`config.mk`:
```
export PLATFORM = asap7
export DESIGN_NAME = default_drive_bank_flat
export DESIGN_NICKNAME = d
export VERILOG_FILES = /design/src/rtl/default_drive_bank_pkg.sv /design/src/rtl/default_drive_bank_if.sv /design/src/rtl/default_drive_bank_channel.sv /design/src/rtl/default_drive_bank.sv /design/src/flat_wrapper.sv
export SDC_FILE = /design/constraint.sdc
export NUM_CORES = 1
export LEC_CHECK = 0
export ABC_AREA = 1
export BUFFER_PORTS_ARGS = -buffer_cell BUFx2_ASAP7_75t_R
export CORE_UTILIZATION = 35
export CORNER = TC
export CTS_CLUSTER_SIZE = 10
export DETAILED_ROUTE_END_ITERATION = 12
export GPL_TIMING_DRIVEN = 0
export PLACE_DENSITY = 0.68
export SLEW_MARGIN = 20
export SYNTH_ARGS = -nofsm -noshare
export SYNTH_HDL_FRONTEND = slang
export SYNTH_SLANG_ARGS = --single-unit
```
`constraint.sdc`:
```
# times in ps, capacitances in fF
create_clock -name clk -period 215 [get_ports clk]
set_input_delay 0 -clock clk [delete_from_list [all_inputs] [get_ports clk]]
set_output_delay 0 -clock clk [all_outputs]
set_load 3 [all_outputs]
```
`src/rtl/default_drive_bank_pkg.sv`:
```
// -----------------------------------------------------------------------------
// default_drive_bank_pkg
// Purpose : Shared types and helpers for the default_drive_bank slice.
//           Holds the sweep FSM state encoding and the elaboration-time helper
//           that computes each channel's power-on / revert value.
// Contents: state_t        - FSM states {IDLE, SWEEP}
//           default_value  - (base + idx) truncated to 'width' bits
// -----------------------------------------------------------------------------
package default_drive_bank_pkg;

    typedef enum logic [0:0] {
        IDLE  = 1'b0,
        SWEEP = 1'b1
    } state_t;

    // Sum in 32 bits first, then mask down to the channel width so that large
    // bases or indices wrap the same way a WIDTH-bit register would.
    function automatic logic [31:0] default_value(input int base, input int idx, input int width);
        logic [31:0] sum;
        logic [31:0] mask;
        sum  = 32'(base + idx);
        mask = (width >= 32) ? 32'hFFFF_FFFF : ((32'd1 << width) - 32'd1);
        return sum & mask;
    endfunction

endpackage

```
`src/rtl/default_drive_bank_if.sv`:
```
// -----------------------------------------------------------------------------
// default_drive_bank_if
// Purpose : Valid/ready write port of the default_drive_bank.
// Signals : wr_valid  - write request (master -> slave)
//           wr_ready  - slave can accept (slave -> master)
//           wr_idx    - target channel, IW bits
//           wr_data   - value to drive, WIDTH bits
// Modports: master (write source), slave (the bank)
// -----------------------------------------------------------------------------
interface default_drive_bank_if #(
    parameter int IW    = 2,
    parameter int WIDTH = 5
);

    logic             wr_valid;
    logic             wr_ready;
    logic [IW-1:0]    wr_idx;
    logic [WIDTH-1:0] wr_data;

    modport master (
        output wr_valid,
        output wr_idx,
        output wr_data,
        input  wr_ready
    );

    modport slave (
        input  wr_valid,
        input  wr_idx,
        input  wr_data,
        output wr_ready
    );

endinterface

```
`src/rtl/default_drive_bank_channel.sv`:
```
// -----------------------------------------------------------------------------
// default_drive_bank_channel
// Purpose : One output channel: a data register that powers up at its default,
//           a driven flag, and (optionally) an idle timeout that reverts it.
// Ports   : clk, rst     - clock, synchronous active-high reset
//           i_wr_en      - load i_wr_data and set driven
//           i_wr_data    - value to load
//           i_revert     - return to default and clear driven
//           o_data       - registered channel value
//           o_driven     - registered driven flag
// Macro   : DEFAULT_DRIVE_BANK_TIMEOUT_EN adds the TIMEOUT parameter and the
//           idle counter; without it a driven value holds indefinitely.
// -----------------------------------------------------------------------------
module default_drive_bank_channel #(
    parameter int          WIDTH       = 5,
    parameter logic [31:0] DEFAULT_VAL = 32'd0
`ifdef DEFAULT_DRIVE_BANK_TIMEOUT_EN
    ,
    parameter int          TIMEOUT     = 16
`endif
) (
    input  logic             clk,
    input  logic             rst,
    input  logic             i_wr_en,
    input  logic [WIDTH-1:0] i_wr_data,
    input  logic             i_revert,
    output logic [WIDTH-1:0] o_data,
    output logic             o_driven
);

    localparam logic [WIDTH-1:0] DEF = DEFAULT_VAL[WIDTH-1:0];

    logic [WIDTH-1:0] r_data;
    logic             r_driven;
    logic             w_revert;

`ifdef DEFAULT_DRIVE_BANK_TIMEOUT_EN
    localparam int CW = $clog2(TIMEOUT + 1);

    logic [CW-1:0] r_idle_cnt;
    logic          w_expire;

    // The edge that would move the count to TIMEOUT is the revert edge, so
    // the channel shows its written value for exactly TIMEOUT cycles.
    assign w_expire = r_driven && (r_idle_cnt == CW'(TIMEOUT - 1));
    assign w_revert = i_revert || w_expire;

    // Idle counter: restarts on any write or revert, otherwise ticks while
    // the channel holds a written value.
    always_ff @(posedge clk) begin
        if (rst || i_wr_en || w_revert) begin
            r_idle_cnt <= '0;
        end else if (r_driven) begin
            r_idle_cnt <= r_idle_cnt + CW'(1);
        end
    end
`else
    assign w_revert = i_revert;
`endif

    // Channel register: a write takes priority over a revert so that a
    // write landing on the expiry edge keeps the new value.
    always_ff @(posedge clk) begin
        if (rst) begin
            r_data   <= DEF;
            r_driven <= 1'b0;
        end else if (i_wr_en) begin
            r_data   <= i_wr_data;
            r_driven <= 1'b1;
        end else if (w_revert) begin
            r_data   <= DEF;
            r_driven <= 1'b0;
        end
    end

    assign o_data   = r_data;
    assign o_driven = r_driven;

endmodule

```
`src/rtl/default_drive_bank.sv`:
```
// -----------------------------------------------------------------------------
// default_drive_bank
// Purpose : Bank of N registered channels, each WIDTH bits, that sit at
//           (DEFAULT_BASE + i) until written and can be swept back to their
//           defaults one channel per cycle.
// Ports   : clk, rst    - clock, synchronous active-high reset
//           wr          - default_drive_bank_if.slave write port
//           sweep_req   - pulse: revert every channel, in index order
//           ch_data     - channel i at bits [i*WIDTH +: WIDTH]
//           ch_driven   - bit i set while channel i holds a written value
//           busy        - sweep in progress (write port stalled)
// Macro   : DEFAULT_DRIVE_BANK_TIMEOUT_EN enables per-channel idle reverts
//           after TIMEOUT cycles; otherwise TIMEOUT is unused.
// -----------------------------------------------------------------------------
module default_drive_bank
    import default_drive_bank_pkg::*;
#(
    parameter int N            = 4,
    parameter int WIDTH        = 5,
    parameter int DEFAULT_BASE = 9,
    parameter int TIMEOUT      = 16
) (
    input  logic                   clk,
    input  logic                   rst,
    default_drive_bank_if.slave    wr,
    input  logic                   sweep_req,
    output logic [N*WIDTH-1:0]     ch_data,
    output logic [N-1:0]           ch_driven,
    output logic                   busy
);

    localparam int IW = (N > 1) ? $clog2(N) : 1;

    // Reject out-of-range parameters at elaboration.
    if (N < 1 || N > 64 || WIDTH < 1 || WIDTH > 32 || TIMEOUT < 1) begin : g_param_check
        $error("default_drive_bank: parameter out of range");
    end

    state_t        r_state;
    state_t        w_next_state;
    logic [IW-1:0] r_sweep_cnt;
    logic [IW-1:0] w_next_cnt;
    logic          w_fire;
    logic [N-1:0]  w_wr_en;
    logic [N-1:0]  w_revert;

    // State and sweep counter registers; reset abandons any sweep in flight.
    always_ff @(posedge clk) begin
        if (rst) begin
            r_state     <= IDLE;
            r_sweep_cnt <= '0;
        end else begin
            r_state     <= w_next_state;
            r_sweep_cnt <= w_next_cnt;
        end
    end

    // Next-state logic: a sweep walks the counter 0..N-1 and then drops back
    // to IDLE; sweep_req is only looked at in IDLE, so requests made while
    // sweeping are simply dropped.
    always_comb begin
        w_next_state = r_state;
        w_next_cnt   = r_sweep_cnt;
        case (r_state)
            IDLE: begin
                if (sweep_req) begin
                    w_next_state = SWEEP;
                    w_next_cnt   = '0;
                end
            end
            SWEEP: begin
                w_next_cnt = r_sweep_cnt + IW'(1);
                if (r_sweep_cnt == IW'(N - 1)) begin
                    w_next_state = IDLE;
                end
            end
            default: begin
                w_next_state = IDLE;
            end
        endcase
    end

    assign wr.wr_ready = (r_state == IDLE);
    assign busy        = (r_state == SWEEP);
    assign w_fire      = wr.wr_valid && wr.wr_ready;

    // One channel per index; an index with no matching channel still
    // completes the handshake but enables nothing.
    for (genvar i = 0; i < N; i++) begin : g_ch
        assign w_wr_en[i]  = w_fire && (wr.wr_idx == IW'(i));
        assign w_revert[i] = (r_state == SWEEP) && (r_sweep_cnt == IW'(i));

        default_drive_bank_channel #(
            .WIDTH       (WIDTH),
            .DEFAULT_VAL (default_value(DEFAULT_BASE, i, WIDTH))
`ifdef DEFAULT_DRIVE_BANK_TIMEOUT_EN
            ,
            .TIMEOUT     (TIMEOUT)
`endif
        ) u_channel (
            .clk       (clk),
            .rst       (rst),
            .i_wr_en   (w_wr_en[i]),
            .i_wr_data (wr.wr_data),
            .i_revert  (w_revert[i]),
            .o_data    (ch_data[i*WIDTH +: WIDTH]),
            .o_driven  (ch_driven[i])
        );
    end

endmodule

```
`src/flat_wrapper.sv`:
```
// flat-port wrapper written by rule: the top's interface ports become plain ports
module default_drive_bank_flat import default_drive_bank_pkg::*;
#(
    parameter int N            = 4,
    parameter int WIDTH        = 5,
    parameter int DEFAULT_BASE = 9,
    parameter int TIMEOUT      = 16
)
  (clk, rst, sweep_req, ch_data, ch_driven, busy, wr_wr_valid, wr_wr_idx, wr_wr_data, wr_wr_ready);
  default_drive_bank_if #(.IW(2), .WIDTH(WIDTH)) wr_i ();
  input  logic clk;
  input  logic rst;
  input  logic sweep_req;
  output logic [N*WIDTH-1:0] ch_data;
  output logic [N-1:0] ch_driven;
  output logic busy;
  input wire logic [$bits(wr_i.wr_valid)-1:0] wr_wr_valid;
  input wire logic [$bits(wr_i.wr_idx)-1:0] wr_wr_idx;
  input wire logic [$bits(wr_i.wr_data)-1:0] wr_wr_data;
  output wire logic [$bits(wr_i.wr_ready)-1:0] wr_wr_ready;
  assign wr_i.wr_valid = wr_wr_valid;
  assign wr_i.wr_idx = wr_wr_idx;
  assign wr_i.wr_data = wr_wr_data;
  assign wr_wr_ready = wr_i.wr_ready;
  default_drive_bank #(.N(N), .WIDTH(WIDTH), .DEFAULT_BASE(DEFAULT_BASE), .TIMEOUT(TIMEOUT)) u_core (.clk(clk), .rst(rst), .wr(wr_i), .sweep_req(sweep_req), .ch_data(ch_data), .ch_driven(ch_driven), .busy(busy));
endmodule
```
==> impl_metrics.toml, run 1 <==
[layout]
antennaDiodeCount = 0
fin_cells = 293
nets = 247
design_area_um2 = 28.5
syn_to_final_growth_pct = 30.0
drive_gt1_frac = 0.417

[floorplanning]
io-pin-count = 37
die_w_um = 9.92
core_area_um2 = 61.7
start_util = 0.356
dieArea_um2 = 98.4
fp.dieH_um = 9.92
rows = 29

[worst_setup_path]
worstPathArrival_ps = 250
crit_chain = "BUFx12, AND2x4, NAND2x2, NAND2x2, OAI21x1, NAND2x2"
crit_type = "reg -> reg"
cp_max_fo = 7
cpPeakStageDelay_ps = 66
worstPathRequired_ps = 256
worst_setup_path_start_kind = "register"
crit_slowest_cell = "DFFHQNx1"
crit_top_cell = "NAND2x2"
crit_path_end_kind = "register"
crit_buf_inv = 1
crit_family = "simple AND/OR/NAND/NOR gates"

[sta]
max_freq_mhz = 4800
tns_ps = 0
hold_slack_ps = 1.14
setup_violations = 0
fin_crit_sh = 0.969
maxSlewHeadroom = 0.737
fin_worst_skew_ps = 4.79
period_minus_slack_ps = 208
rsz0062_at_grt = "yes"
slew_viol_final = 0
layout_setup_ws_ps = 6.66
worst_pin_slew_ps = 84.1
finalHoldViolCount = 0

[drt]
wire_per_inst_um = 1.31
vias_per_cell = 5.07
routed_wl_um = 384
drc = 0
drt_iter0_markers = 7
firstDrtPassIters = 2
vias = 1486
drt.antenna.violating_nets = 0

[placed_design]
dpl.hpwl_um = 309
gp_congestion = 0.496
dpl.cell_count = 263
postPlaceCellArea_um2 = 26.2
pre_cts_slack_ps = 3.40
port_buffers = 35

[power]
combPwrFrac = 0.228
ir_worst_vdd_v = 0.00269
clock_power_share = 0.263
p_switching_w = 0.0000890
p_leak_nw = 25.3
p_int_w = 0.000217
switching_share = 0.291
power_density_nw_per_um2 = 10700
power_frac_seq = 0.509

[run]
max_cap_viol_count = 0

[logic_synthesis]
synthArstFlopShare = 0
synth_common_cells = "INVx1 (35), DFFHQNx1 (27), NAND3x1 (14), NOR2x1 (13)"
synth_area_leaders = "DFFHQNx1 (36%), NAND3x1 (10%), NOR3x1 (7.3%)"
syn_area_per_cell_um2 = 0.129
syn_inst = 170
ys_ff_latch = 27
ys_warn_count = 1
syn_nets = 181
synth_top_cell_by_area = "DFFHQNx1"
synth.most_common_cell = "INVx1"
netlist-cell-type-count = 24
syn-cell-area_um2 = 22.0
ys.flop_type = "DFFHQNx1"
ys_seq_area_frac = 0.359
synth_top_area_frac = 0.359

[worst_hold_path]
hold_class = "in -> reg"

[global_routing]
m3_usage = 0.104
grt_pass1_vias = 1468
busiest_layer = "M2"
m2_usage = 0.105
grt_pass1_wl_um = 634
grt.total_usage = 0.0504
gr-usage-m4 = 0.0170
globalRouteOverflowTotal = 0
grt_start_max_net_pins = 16

[clocking]
cts_tree = "built"
cts_max_path_buffers = 2
clk_latency_ps = 52
cts_sinks = 27
cts_buffers = 3
htreeDepth = 1
root_buffer = "BUFx2"
clk_pin_slew_worst_paths_ps = 45

[outcome]
status = "complete, no violations"
-- per-stage QoR --
step                 util  power [W]
floorplan               -   0.000209
global placement    0.424   0.000224
detailed placement  0.424   0.000224
CTS                 0.456   0.000305
global route        0.462   0.000313
finish              0.462   0.000306
-- placed cells by master (no fill, tap or decap) --
cell type | synthesis | routed
BUFx2 | 6 | 66
INVx1 | 35 | 35
DFFHQNx1 | 27 | 27
NAND3x1 | 14 | 14
NOR2x1 | 13 | 13
NAND2x1 | 11 | 11
OAI21x1 | 11 | 11
NOR3x1 | 10 | 10
AOI21x1 | 10 | 10
NAND2x2 | 7 | 7
BUFx3 | 2 | 6
AND2x2 | 5 | 5
AO21x1 | 4 | 4
OR2x2 | 3 | 3
NOR2x2 | 2 | 2
OA21x2 | 2 | 2
BUFx12 | 0 | 1
INVx3 | 1 | 1
AND2x4 | 1 | 1
BUFx6f | 1 | 1
INVx2 | 1 | 1
OR4x1 | 1 | 1
AO21x2 | 1 | 1
OR3x1 | 1 | 1
BUFx10 | 0 | 1
-- timing repair --
item,CTS,global route
hold buffers,21,1
gates resized for setup,0,1
setup buffers,0,4
endpoints found under the hold margin,26,1
endpoints found under the setup margin,0,7
-- sequential cells by signal, indices dropped and copies added, names as in the netlist --
signal                          cells
u_core.busy                         1
u_core.g_ch.u_channel.o_data       20
u_core.g_ch.u_channel.o_driven      4
u_core.r_sweep_cnt                  2
-- power by group through the flow --
stage / Clock [W] / Combinational, W / Sequential [W]
after floorplan: 0 / 0.0000464 / 0.000163
after global placement: 0 / 0.0000612 / 0.000163
after detailed placement: 0 / 0.0000614 / 0.000163
after CTS: 0.0000809 / 0.0000683 / 0.000156
after global routing: 0.0000839 / 0.0000729 / 0.000156
final: 0.0000803 / 0.0000696 / 0.000156
-- cells by family (layout without fill, tap and decap cells) --
kind of cell	count (synthesis)	in the layout	synth area share
and+or+nand+nor	68	68	0.378
AOI/OAI and AO/OA	28	28	0.141
DFF	27	27	0.359
buffers and inverters	47	112	0.122
-- area by class of cell --
class,instances,area (um2)
fillers,361,33.2
multi-input cells,96,11.4
flip-flops and latches,27,7.87
repair buffers,61,4.51
well taps,58,1.69
inverters,37,1.66
plain buffers,10,0.991
clock buffers,4,0.423
-- final timing paths --
path	startpoint	endpoint	slack [ps]	depth (start not counted)
worst min-delay path	wr_wr_data[0]	u_core.g_ch[0].u_channel.o_data[0]	1	6
worst min register to register	u_core.g_ch[3].u_channel.o_data[4]	u_core.g_ch[3].u_channel.o_data[4]	50	1
worst max-delay path	u_core.busy	u_core.g_ch[0].u_channel.o_data[0]	7	6
worst max register to register	u_core.busy	u_core.g_ch[0].u_channel.o_data[0]	7	6
-- worst register-to-register path: stages (launching register included) --
cell and delay, ps:
DFFHQNx1 66, BUFx12 31, AND2x4 27, NAND2x2 22
NAND2x2 24, OAI21x1 17, NAND2x2 12
-- routing by layer --
metal / vias to the layer above / wire length [um]
M1: 647 / -
M2: 761 / 157
M3: 55 / 187
M4: 23 / 23
M5: 0 / 16
M6: 0 / 0
M7: - / 0
Power figures use the tool's default switching activity.
==> run 2, diff against run 1 <==
--- a/config.mk
+++ b/config.mk
@@ -5,14 +5,13 @@
 export SDC_FILE = /design/constraint.sdc
 export NUM_CORES = 1
 export LEC_CHECK = 0
-export ABC_AREA = 1
 export BUFFER_PORTS_ARGS = -buffer_cell BUFx2_ASAP7_75t_R
 export CORE_UTILIZATION = 35
 export CORNER = TC
 export CTS_CLUSTER_SIZE = 10
 export DETAILED_ROUTE_END_ITERATION = 12
 export GPL_TIMING_DRIVEN = 0
-export PLACE_DENSITY = 0.68
+export PLACE_DENSITY = 0.69
 export SLEW_MARGIN = 20
 export SYNTH_ARGS = -nofsm -noshare
 export SYNTH_HDL_FRONTEND = slang
==> run 2 against run 1 <==
Net effect: cell count shrank 9.9%; worst setup slack lost 1.8 ps; fmax shrank 0.85%; highest routed layer unchanged; via count shrank 1.1%.
==> impl_metrics.toml, run 2 <==
[logic_synthesis]
synth_top_cell_by_area = "DFFHQNx1"
ys_seq_area_frac = 0.406
ys_warn_count = 1
synth_common_cells = "DFFHQNx1 (27), INVx1 (27), NOR2x1 (14), AO32x1 (10), AND2x2 (9)"
synth_area_leaders = "DFFHQNx1 (41%), NOR2x1 (6.3%), INVx1 (6.1%)"
synthArstFlopShare = 0
synth_top_area_frac = 0.406
syn_inst = 146
netlist-cell-type-count = 30
ys_ff_latch = 27
syn_nets = 157
ys.flop_type = "DFFHQNx1"
syn_area_per_cell_um2 = 0.133
syn-cell-area_um2 = 19.4

[floorplanning]
rows = 27
fp.dieH_um = 9.45
start_util = 0.360
dieArea_um2 = 89.2
die_w_um = 9.45
io-pin-count = 37
core_area_um2 = 53.9

[power]
p_int_w = 0.000217
p_leak_nw = 23.6
power_frac_seq = 0.527
total_power_w = 0.000298
switching_share = 0.272
clock_power_share = 0.264
power_density_nw_per_um2 = 11500
ir_worst_vdd_v = 0.00361
p_switching_w = 0.0000811
combPwrFrac = 0.209

[sta]
tns_ps = 0
fin_crit_sh = 0.977
finalHoldViolCount = 0
worst_pin_slew_ps = 52.7
slew_viol_final = 0
fin_worst_skew_ps = 3.15
rsz0062_at_grt = "no"
maxSlewHeadroom = 0.835
hold_slack_ps = 2.41
period_minus_slack_ps = 210
setup_violations = 0
max_freq_mhz = 4760

[layout]
syn_to_final_growth_pct = 33.2
layout_commonest_cell = "BUFx2"
antennaDiodeCount = 0
final_core_util = 0.479
layout_common_cells = "BUFx2 (68), INVx1 (27), DFFHQNx1 (27)"
fill_cells = 284
drive_gt1_frac = 0.495
design_area_um2 = 25.9
register_area_um2 = 7.87
multiInputGateArea_um2 = 9.13
nets = 222
largest_reg_flops = 20

[clocking]
cts_max_path_buffers = 2
root_buffer = "BUFx2"
htreeDepth = 1
clk_pin_slew_worst_paths_ps = 44
cts_tree = "built"
cts_buffers = 3
cts_sinks = 27
clk_latency_ps = 50

[global_routing]
globalRouteOverflowTotal = 0
grt_pass1_wl_um = 605
grt_pass1_vias = 1368
grt.total_usage = 0.0533
grt_start_max_net_pins = 16

[placed_design]
port_buffers = 36
gp_congestion = 0.480
postPlaceCellArea_um2 = 23.6
dpl.hpwl_um = 285

[drt]
drt_iter0_markers = 34
drc = 0
routed_wl_um = 379
drt.antenna.violating_nets = 0
vias_per_cell = 5.56
firstDrtPassIters = 3
wire_per_inst_um = 1.44
vias = 1469

[worst_setup_path]
worstPathRequired_ps = 258
cp_max_fo = 10
crit_type = "reg -> reg"
ff2ff_path_depth = 4
worstPathArrival_ps = 253
worst_setup_path_start_kind = "register"
crit_path_end_kind = "register"

[run]
max_cap_viol_count = 0

[worst_hold_path]
hold_class = "in -> reg"
min_path_cells = 4

[outcome]
status = "complete, no violations"
-- run 2: final cells by class --
type / instances / area share
timing repair buffer: 60 / 0.170
sequential: 27 / 0.305
inverter: 30 / 0.0525
buffer: 11 / 0.0429
tap: 54 / 0.0609
clock buffer: 4 / 0.0164
multi-input combinational: 78 / 0.353
-- run 2: power groups by stage --
stage | clock network [W] | logic (W) | registers [W]
floorplan | 0 | 0.0000400 | 0.000164
global placement | 0 | 0.0000549 | 0.000164
detailed placement | 0 | 0.0000551 | 0.000164
CTS | 0.0000807 | 0.0000613 | 0.000157
global route | 0.0000851 | 0.0000652 | 0.000157
finish | 0.0000787 | 0.0000623 | 0.000157
-- run 2: per-layer routing --
layer	GRT usage	vias to the layer above	wire length, um	part of all wire
M3	0.104	74	180	0.47
M7	0	-	0	0
M5	0.0222	0	17	0.045
M6	0	0	0	0
M2	0.110	754	142	0.37
M4	0.0231	23	38	0.10
M1	-	618	-	-
-- run 2: cell families after synthesis --
logic type,share of synthesized area
buffers and inverters,0.127
AO/OA/AOI/OAI,0.240
flip-flops,0.406
XOR/XNOR,0.00826
AND/OR/NAND/NOR,0.219
-- run 2: what timing repair did --
| item | in CTS | in global routing |
|---|---|---|
| setup endpoints to repair | 0 | 2 |
| gates resized for setup | 0 | 1 |
| hold buffers | 21 | 2 |
| hold endpoints to repair | 25 | 3 |
| setup buffers | 0 | 1 |
-- run 2: worst max-delay path, cell delays in order (launching register included) --
cell and delay, ps:
DFFHQNx1 76, BUFx6f 33, OA33x2 51, AOI22x1 18
BUFx2 21
-- run 2: final timing paths --
kind | startpoint | endpoint | slack, ps
max reg2reg | u_core.busy | u_core.g_ch[0].u_channel.o_data[3] | 5
max | u_core.busy | u_core.g_ch[0].u_channel.o_data[3] | 5
min | rst | u_core.g_ch[2].u_channel.o_driven | 2
min reg2reg | u_core.g_ch[3].u_channel.o_driven | u_core.g_ch[3].u_channel.o_driven | 64
-- run 2: per-stage QoR --
stage	instances	setup WS (ps)
6_report	264	4.87
5_1_grt	264	1.56
4_1_cts	261	5.88
3_5_place_dp	236	8.60
3_3_place_gp	236	8.72
2_1_floorplan	146	1.54
==> run 3, diff against run 2 <==
--- a/config.mk
+++ b/config.mk
@@ -11,6 +11,7 @@
 export CTS_CLUSTER_SIZE = 10
 export DETAILED_ROUTE_END_ITERATION = 12
 export GPL_TIMING_DRIVEN = 0
+export MAX_ROUTING_LAYER = M5
 export PLACE_DENSITY = 0.69
 export SLEW_MARGIN = 20
 export SYNTH_ARGS = -nofsm -noshare
==> run 3 against run 2 <==
Net effect: die area did not move; register-to-register slack barely moved; first-iteration DRC count fell by 15%; worst hold slack got worse by 0.17 ps; sequential power barely moved; worst setup slack improved by 0.17 ps; sequential share of layout area did not move; non-clock buffer count did not move; fmax barely moved; combinational power barely moved; clock power barely moved; routed wire length fell by 0.53%; largest power group unchanged; highest routed layer unchanged.
==> impl_metrics.toml, run 3 (synthesis results as in run 2) <==
[run]
max_cap_viol_count = 0

[layout]
syn_to_final_growth_pct = 33.2
drive_gt1_frac = 0.495
nets = 222
layout_common_cells = "BUFx2 (68), INVx1 (27), DFFHQNx1 (27)"
design_area_um2 = 25.9
layout_commonest_cell = "BUFx2"
final_core_util = 0.479
antennaDiodeCount = 0
largest_reg_flops = 20

[worst_hold_path]
min_to = "u_core.g_ch[2].u_channel.o_driven"
hold_start = "rst"
hold_class = "in -> reg"
min_path_cells = 4

[sta]
setup_violations = 0
maxSlewHeadroom = 0.834
tns_ps = 0
max_freq_mhz = 4760
slew_viol_final = 0
finalHoldViolCount = 0
fin_worst_skew_ps = 3.30
rsz0062_at_grt = "no"
period_minus_slack_ps = 210
fin_crit_sh = 0.977
worst_pin_slew_ps = 53.1

[drt]
drt_iter0_markers = 29
wire_per_inst_um = 1.43
drt.antenna.violating_nets = 0
drc = 0
firstDrtPassIters = 2
routed_wl_um = 377
vias = 1460
vias_per_cell = 5.53

[global_routing]
grt_start_max_net_pins = 16
grt_pass1_wl_um = 607
globalRouteOverflowTotal = 0
m3_usage = 0.103
grt.total_usage = 0.0693
gr-usage-m4 = 0.0204
grt_pass1_vias = 1356
m2_usage = 0.113
busiest_layer = "M2"

[clocking]
htreeDepth = 1
clk_latency_ps = 50
cts_buffers = 3
root_buffer = "BUFx2"
cts_sinks = 27
cts_tree = "built"
cts_max_path_buffers = 2
clk_pin_slew_worst_paths_ps = 44

[floorplanning]
start_util = 0.360
rows = 27
io-pin-count = 37
core_area_um2 = 53.9
dieArea_um2 = 89.2
fp.dieH_um = 9.45
die_w_um = 9.45

[placed_design]
postPlaceCellArea_um2 = 23.6
gp_congestion = 0.516
dpl.hpwl_um = 285
port_buffers = 36

[worst_setup_path]
r2r_slack_ps = 5
reg2reg_to = "u_core.g_ch[0].u_channel.o_data[3]"
ff2ff_path_depth = 4
crit_path_end_kind = "register"
cpPeakStageDelay_ps = 76
crit_type = "reg -> reg"
crit_slowest_cell = "DFFHQNx1"
crit_chain = "BUFx6f, OA33x2, AOI22x1, BUFx2"
worst_setup_path_start_kind = "register"
worstPathRequired_ps = 258
crit_buf_inv = 2
cp_max_fo = 10
r2r_start = "u_core.busy"
crit_family = "flip-flops"
worstPathArrival_ps = 253

[power]
ir_worst_vdd_v = 0.00360
power_density_nw_per_um2 = 11500
p_leak_nw = 23.6

[outcome]
status = "complete, no violations"
## run 3: cell counts in the layout (fill, tap and decap cells not counted)
Identical to the previous run, type by type.
## run 3: how the worst max path moves through the flow
| stage | start | cells past startpoint | endpoint | slack, ps |
|---|---|---|---|---|
| after floorplan | u_core.busy | 4 | u_core.g_ch[2].u_channel.o_data[0] | 2 |
| after global placement | u_core.busy | 4 | u_core.g_ch[3].u_channel.o_data[4] | 9 |
| after detailed placement | u_core.busy | 4 | u_core.g_ch[3].u_channel.o_driven | 9 |
| after global routing | u_core.busy | 4 | u_core.g_ch[0].u_channel.o_data[3] | 2 |
| after CTS | u_core.busy | 4 | u_core.g_ch[0].u_channel.o_data[3] | 6 |
| final | u_core.busy | 4 | u_core.g_ch[0].u_channel.o_data[3] | 5 |
## run 3: timing repair
| action | CTS | global route |
|---|---|---|
| endpoints found under the hold margin | 25 | 3 |
| setup buffers | 0 | 1 |
| setup endpoints to repair | 0 | 2 |
| gates resized for setup | 0 | 1 |
| hold buffers | 21 | 2 |
## run 3: layout make-up
type / instances / area [um2]
flip-flops and latches: 27 / 7.87
clock buffers: 4 / 0.423
fillers: 284 / 28.1
inverters: 30 / 1.36
plain buffers: 11 / 1.11
repair buffers: 60 / 4.39
multi-input cells: 78 / 9.13
well taps: 54 / 1.57
## run 3: power by group
part / total, W / leakage (nW) / internal (W) / switching [W]
clock: 0.0000785 / 0.512 / 0.0000340 / 0.0000445
combinational: 0.0000624 / 17.2 / 0.0000288 / 0.0000335
sequential: 0.000157 / 5.91 / 0.000154 / 0.00000291
## run 3: worst reg2reg max path, delay by kind of cell, from the launching register on
| kind | cells | stage delay (ps) |
|---|---|---|
| buf+inv | 2 | 54 |
| flops | 1 | 76 |
| compound gates | 2 | 72 |
## run 3: metal layers
metal / routed length, um / share of wire
M5: 18 / 0.048
M3: 177 / 0.47
M4: 36 / 0.095
M7: 0 / 0
M2: 144 / 0.38
M6: 0 / 0
## run 3: metrics by stage
step / worst slack (ps) / total power [W] / instances / hold WS (ps)
floorplan: 1.54 / 0.000204 / 146 / 8.10
global placement: 8.67 / 0.000219 / 236 / 31.3
detailed placement: 8.55 / 0.000219 / 236 / 31.6
CTS: 5.83 / 0.000299 / 261 / 0.0501
global route: 1.56 / 0.000308 / 264 / 0.849
finish: 5.04 / 0.000298 / 264 / 2.24
